===== src/rtl/hrm_control_unit_gen_pkg.sv =====
// HRM control unit: shared opcodes, state codes, strobe bundle.
// Strobe decode is a pure function of state (Moore outputs).
package hrm_control_unit_gen_pkg;

  localparam logic [3:0] OP_INBOX    = 4'h0;
  localparam logic [3:0] OP_OUTBOX   = 4'h1;
  localparam logic [3:0] OP_COPYFROM = 4'h2;
  localparam logic [3:0] OP_COPYTO   = 4'h3;
  localparam logic [3:0] OP_ADD      = 4'h4;
  localparam logic [3:0] OP_SUB      = 4'h5;
  localparam logic [3:0] OP_BUMPP    = 4'h6;
  localparam logic [3:0] OP_BUMPM    = 4'h7;
  localparam logic [3:0] OP_JUMP     = 4'h8;
  localparam logic [3:0] OP_JUMPZ    = 4'h9;
  localparam logic [3:0] OP_JUMPN    = 4'hA;
  localparam logic [3:0] OP_NOP0     = 4'hB;
  localparam logic [3:0] OP_NOP1     = 4'hC;
  localparam logic [3:0] OP_NOP2     = 4'hD;
  localparam logic [3:0] OP_SET      = 4'hE;
  localparam logic [3:0] OP_HALT     = 4'hF;

  localparam logic [1:0] HC_NONE = 2'b00;
  localparam logic [1:0] HC_HALT = 2'b01;
  localparam logic [1:0] HC_ILL  = 2'b10;
  localparam logic [1:0] HC_TMO  = 2'b11;

  localparam logic [1:0] MUX_IN  = 2'b00;
  localparam logic [1:0] MUX_MEM = 2'b01;
  localparam logic [1:0] MUX_IMM = 2'b10;
  localparam logic [1:0] MUX_ALU = 2'b11;

  localparam logic [2:0] ALU_ADD = 3'b000;
  localparam logic [2:0] ALU_SUB = 3'b001;
  localparam logic [2:0] ALU_INC = 3'b010;
  localparam logic [2:0] ALU_DEC = 3'b011;
  localparam logic [2:0] ALU_NEG = 3'b100;

  typedef enum logic [4:0] {
    S_RESET       = 5'b00000,
    S_FETCH_I     = 5'b00001,
    S_LOAD_IR     = 5'b00010,
    S_DECODE      = 5'b00011,
    S_INCPC2      = 5'b00100,
    S_FETCH_O     = 5'b00101,
    S_LOAD_AR     = 5'b00110,
    S_READMEM     = 5'b00111,
    S_READMEM2    = 5'b01000,
    S_LOAD_AR2    = 5'b01001,
    S_INBOX       = 5'b01010,
    S_OUTBOX      = 5'b01011,
    S_COPYFROM    = 5'b01100,
    S_COPYTO      = 5'b01101,
    S_ADD         = 5'b01110,
    S_SUB         = 5'b01111,
    S_BUMPP       = 5'b10000,
    S_BUMPM       = 5'b10001,
    S_JUMP        = 5'b10010,
    S_JUMPZ       = 5'b10011,
    S_JUMPN       = 5'b10100,
    S_INC_PC      = 5'b10101,
    S_WAIT_INBOX  = 5'b10110,
    S_WAIT_OUTBOX = 5'b10111,
    S_WAIT_KEY    = 5'b11000,
    S_HALT        = 5'b11001,
    S_BREAK       = 5'b11011,
    S_SET         = 5'b11100
  } state_t;

  typedef struct packed {
    logic       wIR;
    logic       wR;
    logic       srcA;
    logic       wM;
    logic       wAR;
    logic       wPC;
    logic       rIn;
    logic       wO;
    logic       ijump;
    logic       branch;
    logic       rst;
    logic       halt;
    logic       brk;
    logic [1:0] muxR;
    logic [2:0] aluCtl;
  } strobe_t;

  function automatic strobe_t state_strobes(state_t s);
    strobe_t o;
    o = '0;
    case (s)
      S_RESET:    o.rst = 1'b1;
      S_LOAD_IR:  o.wIR = 1'b1;
      S_INBOX:    begin o.rIn = 1'b1; o.wR = 1'b1; o.muxR = MUX_IN; end
      S_OUTBOX:   o.wO = 1'b1;
      S_COPYFROM: begin o.wR = 1'b1; o.muxR = MUX_MEM; end
      S_ADD:      begin o.wR = 1'b1; o.muxR = MUX_ALU; o.aluCtl = ALU_ADD; end
      S_SUB:      begin o.wR = 1'b1; o.muxR = MUX_ALU; o.aluCtl = ALU_SUB; end
      S_BUMPP:    begin o.wR = 1'b1; o.muxR = MUX_ALU; o.aluCtl = ALU_INC; end
      S_BUMPM:    begin o.wR = 1'b1; o.muxR = MUX_ALU; o.aluCtl = ALU_DEC; end
      S_SET:      begin o.wR = 1'b1; o.muxR = MUX_IMM; end
      S_COPYTO:   o.wM = 1'b1;
      S_INC_PC:   o.wPC = 1'b1;
      S_INCPC2:   o.wPC = 1'b1;
      S_JUMP:     begin o.branch = 1'b1; o.ijump = 1'b1; o.wPC = 1'b1; end
      S_JUMPZ:    begin o.branch = 1'b1; o.wPC = 1'b1; o.aluCtl = ALU_ADD; end
      S_JUMPN:    begin o.branch = 1'b1; o.wPC = 1'b1; o.aluCtl = ALU_NEG; end
      S_LOAD_AR:  o.wAR = 1'b1;
      S_LOAD_AR2: begin o.wAR = 1'b1; o.srcA = 1'b1; end
      S_HALT:     o.halt = 1'b1;
      S_BREAK:    o.brk = 1'b1;
      default:    ;
    endcase
    return o;
  endfunction

endpackage


===== src/rtl/hrm_control_unit_gen_wait_timer.sv =====
// Wait-state timeout counter: cleared on wait entry, counts while waiting.
// expire flags the last allowed cycle; TIMEOUT=0 never expires.
module hrm_wait_timer #(
  parameter int TIMEOUT = 0
) (
  input  logic clk,
  input  logic i_rst,
  input  logic load,
  input  logic count,
  output logic expire
);
  localparam int TW = (TIMEOUT > 2) ? $clog2(TIMEOUT) : 1;

  logic [TW-1:0] cnt;

  // Clear on entry, then advance once per waiting cycle.
  always_ff @(posedge clk or posedge i_rst) begin
    if (i_rst) cnt <= '0;
    else if (load) cnt <= '0;
    else if (count) cnt <= cnt + TW'(1);
  end

  assign expire = (TIMEOUT != 0) && count
                  && (cnt == TW'(TIMEOUT - 1));

endmodule


===== src/rtl/hrm_control_unit_gen.sv =====
// HRM CPU control FSM: decode, breakpoint, wait timeout, halt cause.
// Strobes are registered from the next state so they track state_o.
module hrm_control_unit_gen
  import hrm_control_unit_gen_pkg::*;
#(
  parameter int PC_W         = 8,
  parameter int CNT_W        = 16,
  parameter int WAIT_TIMEOUT = 0,
  parameter int EN_EXT       = 1
) (
  input  logic             clk,
  input  logic             i_rst,
  input  logic [7:0]       INSTR,
  input  logic [PC_W-1:0]  PC,
  input  logic             inEmpty,
  input  logic             outFull,
  input  logic             debug,
  input  logic             nxtInstr,
  input  logic             bp_en,
  input  logic [PC_W-1:0]  bp_addr,
  output logic             wIR,
  output logic             wR,
  output logic             srcA,
  output logic             wM,
  output logic             wAR,
  output logic             wPC,
  output logic             rIn,
  output logic             wO,
  output logic             ijump,
  output logic             branch,
  output logic             rst,
  output logic             halt,
  output logic [1:0]       muxR,
  output logic [2:0]       aluCtl,
  output logic             brk,
  output logic [1:0]       halt_cause,
  output logic [CNT_W-1:0] instr_count,
  output logic [4:0]       state_o
);
  state_t     state, nxt;
  logic [1:0] nxt_cause;
  logic       bp_skip;
  strobe_t    sb;
  logic [3:0] op;
  logic       ind;
  logic       ext;
  logic       waiting, wait_load, expire;
  logic       unused_bits;

  assign op          = INSTR[7:4];
  assign ind         = INSTR[3];
  assign unused_bits = ^INSTR[2:0];
  assign ext         = (EN_EXT != 0);

  assign waiting   = (state == S_WAIT_INBOX)
                   | (state == S_WAIT_OUTBOX);
  assign wait_load = (nxt != state)
                   & ((nxt == S_WAIT_INBOX)
                   | (nxt == S_WAIT_OUTBOX));

  hrm_wait_timer #(.TIMEOUT(WAIT_TIMEOUT)) u_timer (
    .clk    (clk),
    .i_rst  (i_rst),
    .load   (wait_load),
    .count  (waiting),
    .expire (expire)
  );

  // Next-state and halt-cause selection.
  always_comb begin
    nxt       = state;
    nxt_cause = HC_NONE;
    case (state)
      S_RESET:   nxt = S_FETCH_I;
      S_FETCH_I: begin
        if (bp_en && PC == bp_addr && !bp_skip) nxt = S_BREAK;
        else if (debug) nxt = S_WAIT_KEY;
        else nxt = S_LOAD_IR;
      end
      S_BREAK, S_WAIT_KEY: if (nxtInstr) nxt = S_LOAD_IR;
      S_LOAD_IR: nxt = S_DECODE;
      S_DECODE: begin
        case (op)
          OP_INBOX:  nxt = inEmpty ? S_WAIT_INBOX : S_INBOX;
          OP_OUTBOX: nxt = outFull ? S_WAIT_OUTBOX : S_OUTBOX;
          OP_HALT: begin
            nxt = S_HALT;
            nxt_cause = HC_HALT;
          end
          OP_NOP0, OP_NOP1, OP_NOP2, OP_SET: begin
            if (!ext) begin
              nxt = S_HALT;
              nxt_cause = HC_ILL;
            end else begin
              nxt = (op == OP_SET) ? S_INCPC2 : S_INC_PC;
            end
          end
          default: nxt = S_INCPC2;
        endcase
      end
      S_INCPC2: nxt = S_FETCH_O;
      S_FETCH_O: begin
        case (op)
          OP_JUMP:  nxt = S_JUMP;
          OP_JUMPZ: nxt = S_JUMPZ;
          OP_JUMPN: nxt = S_JUMPN;
          OP_SET:   nxt = S_SET;
          default:  nxt = S_LOAD_AR;
        endcase
      end
      S_LOAD_AR: begin
        if (op == OP_COPYTO && !ind) nxt = S_COPYTO;
        else if (ind) nxt = S_READMEM2;
        else nxt = S_READMEM;
      end
      S_READMEM2: nxt = S_LOAD_AR2;
      S_LOAD_AR2: nxt = (op == OP_COPYTO) ? S_COPYTO : S_READMEM;
      S_READMEM: begin
        case (op)
          OP_ADD:      nxt = S_ADD;
          OP_SUB:      nxt = S_SUB;
          OP_BUMPP:    nxt = S_BUMPP;
          OP_BUMPM:    nxt = S_BUMPM;
          OP_COPYFROM: nxt = S_COPYFROM;
          default: begin
            nxt = S_HALT;
            nxt_cause = HC_ILL;
          end
        endcase
      end
      S_BUMPP, S_BUMPM: nxt = S_COPYTO;
      S_ADD, S_SUB, S_COPYFROM, S_COPYTO,
      S_INBOX, S_OUTBOX, S_SET: nxt = S_INC_PC;
      S_INC_PC: nxt = S_FETCH_I;
      S_JUMP, S_JUMPZ, S_JUMPN: nxt = S_FETCH_I;
      S_WAIT_INBOX: begin
        if (!inEmpty) nxt = S_INBOX;
        else if (expire) begin
          nxt = S_HALT;
          nxt_cause = HC_TMO;
        end
      end
      S_WAIT_OUTBOX: begin
        if (!outFull) nxt = S_OUTBOX;
        else if (expire) begin
          nxt = S_HALT;
          nxt_cause = HC_TMO;
        end
      end
      S_HALT: nxt = S_HALT;
      default: begin
        nxt = S_HALT;
        nxt_cause = HC_ILL;
      end
    endcase
  end

  // State, registered strobes, cause latch, skip flag, retire count.
  always_ff @(posedge clk or posedge i_rst) begin
    if (i_rst) begin
      state       <= S_RESET;
      sb          <= state_strobes(S_RESET);
      halt_cause  <= HC_NONE;
      instr_count <= '0;
      bp_skip     <= 1'b0;
    end else begin
      state <= nxt;
      sb    <= state_strobes(nxt);
      if (nxt == S_HALT && state != S_HALT) halt_cause <= nxt_cause;
      if (nxt == S_LOAD_IR && state != S_LOAD_IR)
        bp_skip <= (state == S_BREAK);
      if (state inside {S_INC_PC, S_JUMP, S_JUMPZ, S_JUMPN})
        instr_count <= instr_count + CNT_W'(1);
    end
  end

  assign wIR     = sb.wIR;
  assign wR      = sb.wR;
  assign srcA    = sb.srcA;
  assign wM      = sb.wM;
  assign wAR     = sb.wAR;
  assign wPC     = sb.wPC;
  assign rIn     = sb.rIn;
  assign wO      = sb.wO;
  assign ijump   = sb.ijump;
  assign branch  = sb.branch;
  assign rst     = sb.rst;
  assign halt    = sb.halt;
  assign brk     = sb.brk;
  assign muxR    = sb.muxR;
  assign aluCtl  = sb.aluCtl;
  assign state_o = state;

endmodule


===== config.mk =====
export PLATFORM = ihp-sg13g2
export DESIGN_NAME = hrm_control_unit_gen
export DESIGN_NICKNAME = d
export VERILOG_FILES = /design/src/rtl/hrm_control_unit_gen_pkg.sv /design/src/rtl/hrm_control_unit_gen_wait_timer.sv /design/src/rtl/hrm_control_unit_gen.sv
export SDC_FILE = /design/constraint.sdc
export NUM_CORES = 1
export LEC_CHECK = 0
export BUFFER_PORTS_ARGS = -buffer_cell sg13g2_buf_2
export CAP_MARGIN = 10
export CORE_UTILIZATION = 54
export DETAILED_ROUTE_END_ITERATION = 8
export GPL_ROUTABILITY_DRIVEN = 0
export HOLD_SLACK_MARGIN = 0.15
export PLACE_DENSITY = 0.83
export SYNTH_ARGS = -nofsm -noshare
export SYNTH_HDL_FRONTEND = slang
export SYNTH_SLANG_ARGS = --single-unit

===== constraint.sdc =====
create_clock -name clk -period 2.4 [get_ports clk]
set_input_delay 0.6 -clock clk [delete_from_list [all_inputs] [get_ports clk]]
set_output_delay 0.6 -clock clk [all_outputs]
set_load 0.01 [all_outputs]

==> results.sh, run 1 <==
export IMPL_finalNonFillerCells=357
export IMPL_drcViolationCount=0
export IMPL_hpwl_microns=6950
export IMPL_synth_area_per_cell_sq_um=16.5
export IMPL_max_stage_delay_ns=0.24
export IMPL_clockPowerShare_pct=23.3
export IMPL_cp_end_kind="flip-flop"
export IMPL_grt_pass1_vias=2171
export IMPL_clock_skew_ns=0.00775
export IMPL_clock_latency_ns=0.23
export IMPL_nets=384
export IMPL_setup_ws_ns=0.393
export IMPL_n_tap_cell=0
export IMPL_critPathBufInv=1
export IMPL_final_util_pct=65.9
export IMPL_layout_common_cells="buf_2 (68), dfrbpq_1 (42), nand2_1 (23)"
export IMPL_min_path_type="flip-flop to flip-flop"
export IMPL_tns_ns=0
export IMPL_wl_per_cell_microns=24.2
export IMPL_crit_slowest_cell="nand3_1"
export IMPL_cp_required_ns=2.51
export IMPL_ys_seq_elements=42
export IMPL_grt_max_degree=9
export IMPL_intPower_mw=1.10
export IMPL_routed_wl_microns=8630
export IMPL_n_antenna_cell=0
export IMPL_p_leak_nw=195
export IMPL_cp_start_kind="flip-flop"
export IMPL_rr_endpoint="halt_cause[1]"
export IMPL_cts_root_buffer="buf_4"
export IMPL_area_growth_pct=16.4
export IMPL_r2r_slack_ns=0.39
export IMPL_clk_pin_slew_ns=0.05
export IMPL_core_area_sq_mm=0.00785
export IMPL_holdBufCountCts=0
export IMPL_antenna_found_initial=0
export IMPL_wl_metal3_microns=4100
export IMPL_via_count=2143
export IMPL_via_per_inst=6.00
export IMPL_finalSetupViolations=0
export IMPL_rows=23
export IMPL_finalHoldViolations=0
export IMPL_dp_slack_ns=0.243
export IMPL_syn_nets=300
export IMPL_power_density_mw_per_mm2=249
export IMPL_ant_nets=0
export IMPL_die_w_microns=126
export IMPL_grt_pass1_wl_microns=13700
export IMPL_portBuffers=68
export IMPL_switchingPower_mw=0.183
export IMPL_wl_metal2_microns=4360
export IMPL_first_pass_iters=4
export IMPL_ir_worst_vdd_mv=1.18
export IMPL_postCtsSetupBuffers=0
export IMPL_rsz0062_at_grt="false"
export IMPL_synth_distinct_cells=32
export IMPL_cts_resized_gates=0
export IMPL_crit_start="state_o[2]"
export IMPL_cp_cell_sequence="buf_1, nand2b_1, nor4_2, nand3_1, and3_1, nand3_1, nand2b_1, nor4_2, mux2_1"
export IMPL_cts_htree_levels=3
export IMPL_die_area_sq_mm=0.0158
export IMPL_max_cap_violations=0
export IMPL_whs_path_depth=1
export IMPL_min_to="instr_count[15]"
export IMPL_relSlewSlack_pct=89.2
export IMPL_grt_overflow=0
export IMPL_max_freq_ghz=0.498
export IMPL_r2r_start="state_o[2]"
export IMPL_rr_worst_depth=9
export IMPL_final_common_cell="buf_2"
export IMPL_period_share_pct=83.6
export IMPL_p_seq_share_pct=72.5
export IMPL_critPathArrivalTime_ns=2.12
export IMPL_crit_type="flip-flop to flip-flop"
export IMPL_clockBufferDepth=2
export IMPL_drv_fanout=0
export IMPL_min_delay_start="instr_count[15]"
export IMPL_tightestPinTransition_ns=0.271
export IMPL_wl_metal4_microns=180
export IMPL_numCtsBuffers=9
export IMPL_syn_area_sq_mm=0.00444
export IMPL_min_period_ns=2.01
export IMPL_start_util_pct=56.6
export IMPL_drv_slew=0
export IMPL_status="finished, final reports clean"
export IMPL_syn_inst=269
export IMPL_layout_drive_gt1_share_pct=23.5
export IMPL_dp_cells=342
export IMPL_power_frac_comb_pct=4.2
export IMPL_fp_dieH_microns=126
export IMPL_crit_family="simple AND/OR/NAND/NOR gates"
export IMPL_ios=72
export IMPL_cts_tree="built"
export IMPL_drt_iter0_markers=199
export IMPL_seq_area_frac_synth_pct=46.3
export IMPL_ys_warnings_count=1
export IMPL_p_sw_share_pct=14.3
export IMPL_clock_sinks=42
export IMPL_crit_fanout=8
export IMPL_grt_usage_pct=7.78
-- power groups by stage --
stage,Combinational [mW],Sequential [mW],Clock (mW)
after CTS,0.0536,0.931,0.306
after global routing,0.0600,0.930,0.332
final,0.0541,0.932,0.299
after floorplan,0.0298,0.944,0
after global placement,0.0523,0.943,0
after detailed placement,0.0534,0.943,0
-- flip-flops by register name, summed over array words and instances (netlist names) --
signal	cells
halt_cause	2
rIn	1
branch	1
rst	1
instr_count	16
halt	1
wAR	1
muxR	2
ijump	1
wR	1
wM	1
wIR	1
brk	1
srcA	1
wPC	1
state_o	5
aluCtl	3
wO	1
bp_skip	1
-- cell usage after synthesis --
| master | number | area (sq um) |
|---|---|---|
| a21oi_1 | 7 | 63.5 |
| a221oi_1 | 2 | 29.0 |
| a22oi_1 | 4 | 43.4 |
| and2_1 | 12 | 109 |
| and3_1 | 6 | 76.2 |
| and4_1 | 5 | 72.6 |
| buf_1 | 3 | 21.8 |
| buf_2 | 5 | 45.4 |
| buf_4 | 4 | 58.1 |
| buf_8 | 3 | 70.8 |
| dfrbpq_1 | 42 | 2060 |
| inv_1 | 15 | 81.6 |
| mux2_1 | 6 | 109 |
| nand2_1 | 23 | 167 |
| nand2b_1 | 12 | 109 |
| nand2b_2 | 1 | 14.5 |
| nand3_1 | 16 | 145 |
| nand3b_1 | 3 | 38.1 |
| nand4_1 | 14 | 152 |
| nor2_1 | 14 | 102 |
| nor2_2 | 3 | 32.7 |
| nor2b_1 | 9 | 81.6 |
| nor3_1 | 7 | 63.5 |
| nor4_1 | 4 | 43.5 |
| nor4_2 | 3 | 65.3 |
| o21ai_1 | 10 | 90.7 |
| or2_1 | 2 | 18.1 |
| or3_1 | 3 | 38.1 |
| or4_1 | 4 | 58.1 |
| tiehi | 1 | 7.26 |
| xnor2_1 | 21 | 305 |
| xor2_1 | 5 | 72.6 |
-- worst max-delay path by stage --
stage,end,slack (ns),cells after the start
5_1_grt,halt_cause[0],0.32,9
3_3_place_gp,halt_cause[1],0.27,9
2_1_floorplan,halt_cause[0],0.50,9
3_5_place_dp,halt_cause[1],0.24,9
4_1_cts,halt_cause[1],0.44,9
6_report,halt_cause[1],0.39,9
-- cell type report --
cell class              instances  area, sq um
fillers                       408         2670
clock inverters                 6         32.7
inverters                      15         81.6
flip-flops and latches         42         2060
tie cells                       1         7.26
multi-input cells             196         2100
clock buffers                   9          131
repair buffers                 88          762
-- metal layers --
layer   global-route usage (%)  vias to the layer above  part of all wire, %
Metal5                       0                        -                    0
Metal4                       0                        0                  2.1
Metal3                    12.5                       50                   47
Metal2                    19.5                      966                   50
Metal1                       -                     1127                    -
-- metrics by stage --
step           hold slack (ns)  area, sq um  total power, mW
4_1_cts                  0.294         5170             1.29
3_5_place_dp             0.279         5010            0.997
6_report                 0.286         5170             1.29
5_1_grt                  0.302         5170             1.32
3_3_place_gp             0.271         5010            0.996
2_1_floorplan            0.286         4440            0.974
-- cells by family after synthesis --
family	Yosys count	synth area share [%]
compound gates	23	5.10
xor+xnor	26	8.50
buf+inv	30	6.25
flops	42	46.3
mux	6	2.45
other cells	1	0.163
simple gates	141	31.2
Power figures use the tool's default switching activity.
==> inputs of run 2 (changes only) <==
ABC_AREA = 1   (was default)
clock period = 2.1 ns   (was 2.4 ns; I/O delays follow)
==> run 2 against run 1 <==
Net effect: sequential power up 56%; fmax up 12%; highest routed layer unchanged; combinational power rose to 20 times the previous value; clock skew down 0.0031 ns; setup slack worse by 0.085 ns; area after synthesis up 0.12%.
==> results.sh, run 2 <==
export IMPL_status="finished, final reports clean"
export IMPL_finalSetupViolations=0
export IMPL_die_w_microns=126
export IMPL_wl_metal3_microns=3620
export IMPL_via_count=2183
export IMPL_tightestPinTransition_ns=0.231
export IMPL_grt_pass1_vias=2094
export IMPL_first_pass_iters=4
export IMPL_numCtsBuffers=9
export IMPL_largest_reg_flops=16
export IMPL_clk_pin_slew_ns=0.05
export IMPL_max_stage_delay_ns=0.28
export IMPL_period_share_pct=85.4
export IMPL_clock_sinks=42
export IMPL_rows=23
export IMPL_fillers=422
export IMPL_clock_latency_ns=0.22
export IMPL_final_common_cell="buf_2"
export IMPL_finalHoldViolations=0
export IMPL_cts_tree="built"
export IMPL_final_area_sq_mm=0.00525
export IMPL_n_antenna_cell=0
export IMPL_rr_worst_depth=12
export IMPL_crit_slowest_cell="dfrbpq_1"
export IMPL_cts_resized_gates=0
export IMPL_cp_cell_sequence="inv_8, buf_1, nand2_2, nor3_2, nand2_2, nor2b_2, nand3_1, nor2_2, nand2_2, nor4_2, nand3b_1, nand2_1"
export IMPL_multi_input_area_sq_mm=0.00209
export IMPL_holdBufCountCts=0
export IMPL_critPathArrivalTime_ns=1.90
export IMPL_min_delay_start="halt_cause[0]"
export IMPL_portBuffers=68
export IMPL_ys_warnings_count=1
export IMPL_ios=72
export IMPL_grt_usage_pct=7.19
export IMPL_min_period_ns=1.79
export IMPL_path_depth=12
export IMPL_wl_per_cell_microns=19.9
export IMPL_n_tap_cell=0
export IMPL_crit_family="simple AND/OR/NAND/NOR gates"
export IMPL_crit_fanout=6
export IMPL_layout_drive_gt1_share_pct=24.3
export IMPL_synthTopCellsByCount="nand2_1 (66), nor2_1 (54), dfrbpq_1 (42), inv_1 (42), nand3_1 (25)"
export IMPL_routed_wl_microns=8270
export IMPL_area_growth_pct=18.2
export IMPL_crit_top_cell="nand2_2"
export IMPL_ant_nets=0
export IMPL_crit_start="state_o[3]"
export IMPL_syn_nets=354
export IMPL_antenna_found_initial=0
export IMPL_register_area_sq_mm=0.00206
export IMPL_max_freq_ghz=0.558
export IMPL_cp_end_kind="flip-flop"
export IMPL_cp_required_ns=2.20
export IMPL_postCtsSetupBuffers=0
export IMPL_cts_root_buffer="buf_4"
export IMPL_drt_iter0_markers=111
export IMPL_p_leak_nw=186
export IMPL_rsz0062_at_grt="false"
export IMPL_relSlewSlack_pct=90.8
export IMPL_fp_dieH_microns=126
export IMPL_drv_slew=0
export IMPL_synth_largest_area_cell="dfrbpq_1"
export IMPL_ys_seq_elements=42
export IMPL_p_total_mw=2.88
export IMPL_power_density_mw_per_mm2=547
export IMPL_wl_metal2_microns=4510
export IMPL_final_util_pct=67.0
export IMPL_critPathBufInv=2
export IMPL_syn_inst=323
export IMPL_cts_htree_levels=3
export IMPL_r2r_start="state_o[3]"
export IMPL_grt_pass1_wl_microns=12800
export IMPL_hpwl_microns=6920
export IMPL_largest_register="instr_count"
export IMPL_synth_area_per_cell_sq_um=13.8
export IMPL_min_path_type="flip-flop to flip-flop"
export IMPL_drv_fanout=0
export IMPL_core_area_sq_mm=0.00785
export IMPL_wl_metal4_microns=136
export IMPL_seq_area_frac_synth_pct=46.3
export IMPL_crit_type="flip-flop to flip-flop"
export IMPL_cp_start_kind="flip-flop"
export IMPL_synth_distinct_cells=28
export IMPL_drcViolationCount=0
export IMPL_syn_area_sq_mm=0.00445
export IMPL_die_area_sq_mm=0.0158
export IMPL_nets=442
export IMPL_place_area_sq_mm=0.00509
export IMPL_clockBufferDepth=2
export IMPL_ir_worst_vdd_mv=5.27
export IMPL_synth_top_cell_area_share_pct=46.3
export IMPL_yosysMostFrequentCell="nand2_1"
export IMPL_start_util_pct=56.7
export IMPL_synth_flop_cell="dfrbpq_1"
export IMPL_grt_max_degree=9
export IMPL_clock_skew_ns=0.00467
export IMPL_max_cap_violations=0
export IMPL_tns_ns=0
export IMPL_via_per_inst=5.26
export IMPL_synthTopCellsByArea="dfrbpq_1 (46%), nand2_1 (11%), nor2_1 (8.8%), inv_1 (5.1%), nand3_1 (5.1%)"
export IMPL_layout_common_cells="buf_2 (68), nand2_1 (66), nor2_1 (54)"
export IMPL_grt_overflow=0
export IMPL_whs_path_depth=2
-- run 2: changes by cell type in the layout (fill, tap and decap cells not counted), sizes merged, moves of 9 or more --
cell | before | now
nand3 | 16 | 25
and2 | 12 | 1
xnor2 | 21 | 9
nand2 | 23 | 73
buf | 97 | 87
nand4 | 14 | 1
nor2 | 17 | 65
inv | 21 | 49
-- run 2: power by group --
| part | internal, mW | switching [mW] | total, mW |
|---|---|---|---|
| clock network | 0.166 | 0.173 | 0.339 |
| logic | 0.405 | 0.681 | 1.09 |
| registers | 1.36 | 0.0920 | 1.45 |
| total | 1.93 | 0.946 | 2.88 |
-- run 2: cell families (layout without fill, tap and decap cells) --
kind of cell / after synthesis / count (layout) / share of synthesized area, %
simple gates: 205 / 205 / 38.7
buf+inv: 44 / 136 / 6.57
xor+xnor: 14 / 14 / 4.57
other cells: 1 / 1 / 0.163
flops: 42 / 42 / 46.3
compound gates: 17 / 17 / 3.71
-- run 2: final timing paths --
path / end / slack (ns)
worst max-delay path: instr_count[15] / 0.31
worst min-delay path: halt_cause[0] / 0.29
worst max register to register: instr_count[15] / 0.31
worst min register to register: halt_cause[0] / 0.29
max in group asynchronous: muxR[0] / 1.00
min in group asynchronous: instr_count[14] / 0.60
-- run 2: per-stage QoR --
step | instances | hold slack (ns) | setup slack [ns]
after CTS | 415 | 0.299 | 0.307
after global placement | 400 | 0.279 | 0.261
after detailed placement | 400 | 0.285 | 0.230
final | 415 | 0.294 | 0.307
after global routing | 415 | 0.321 | 0.140
after floorplan | 323 | 0.266 | 0.500
-- run 2: layer usage --
metal   vias up  GRT usage, %  share of wire, %
Metal1     1215             -                 -
Metal2      935          18.7                55
Metal3       33          11.0                44
Metal4        0             0               1.6
Metal5        -             0                 0
-- run 2: final cells by class --
cell class / count / share of cell area [%]
clock buffers: 9 / 2.49
clock inverters: 6 / 0.622
inverters: 43 / 4.70
multi-input cells: 236 / 39.8
flip-flops and latches: 42 / 39.2
tie cells: 1 / 0.138
repair buffers: 78 / 13.1
-- run 2: worst min-delay path: stages, from the launching register on --
cell and delay (ns):
dfrbpq_1 0.18, nand2_1 0.04, nand2_1 0.04
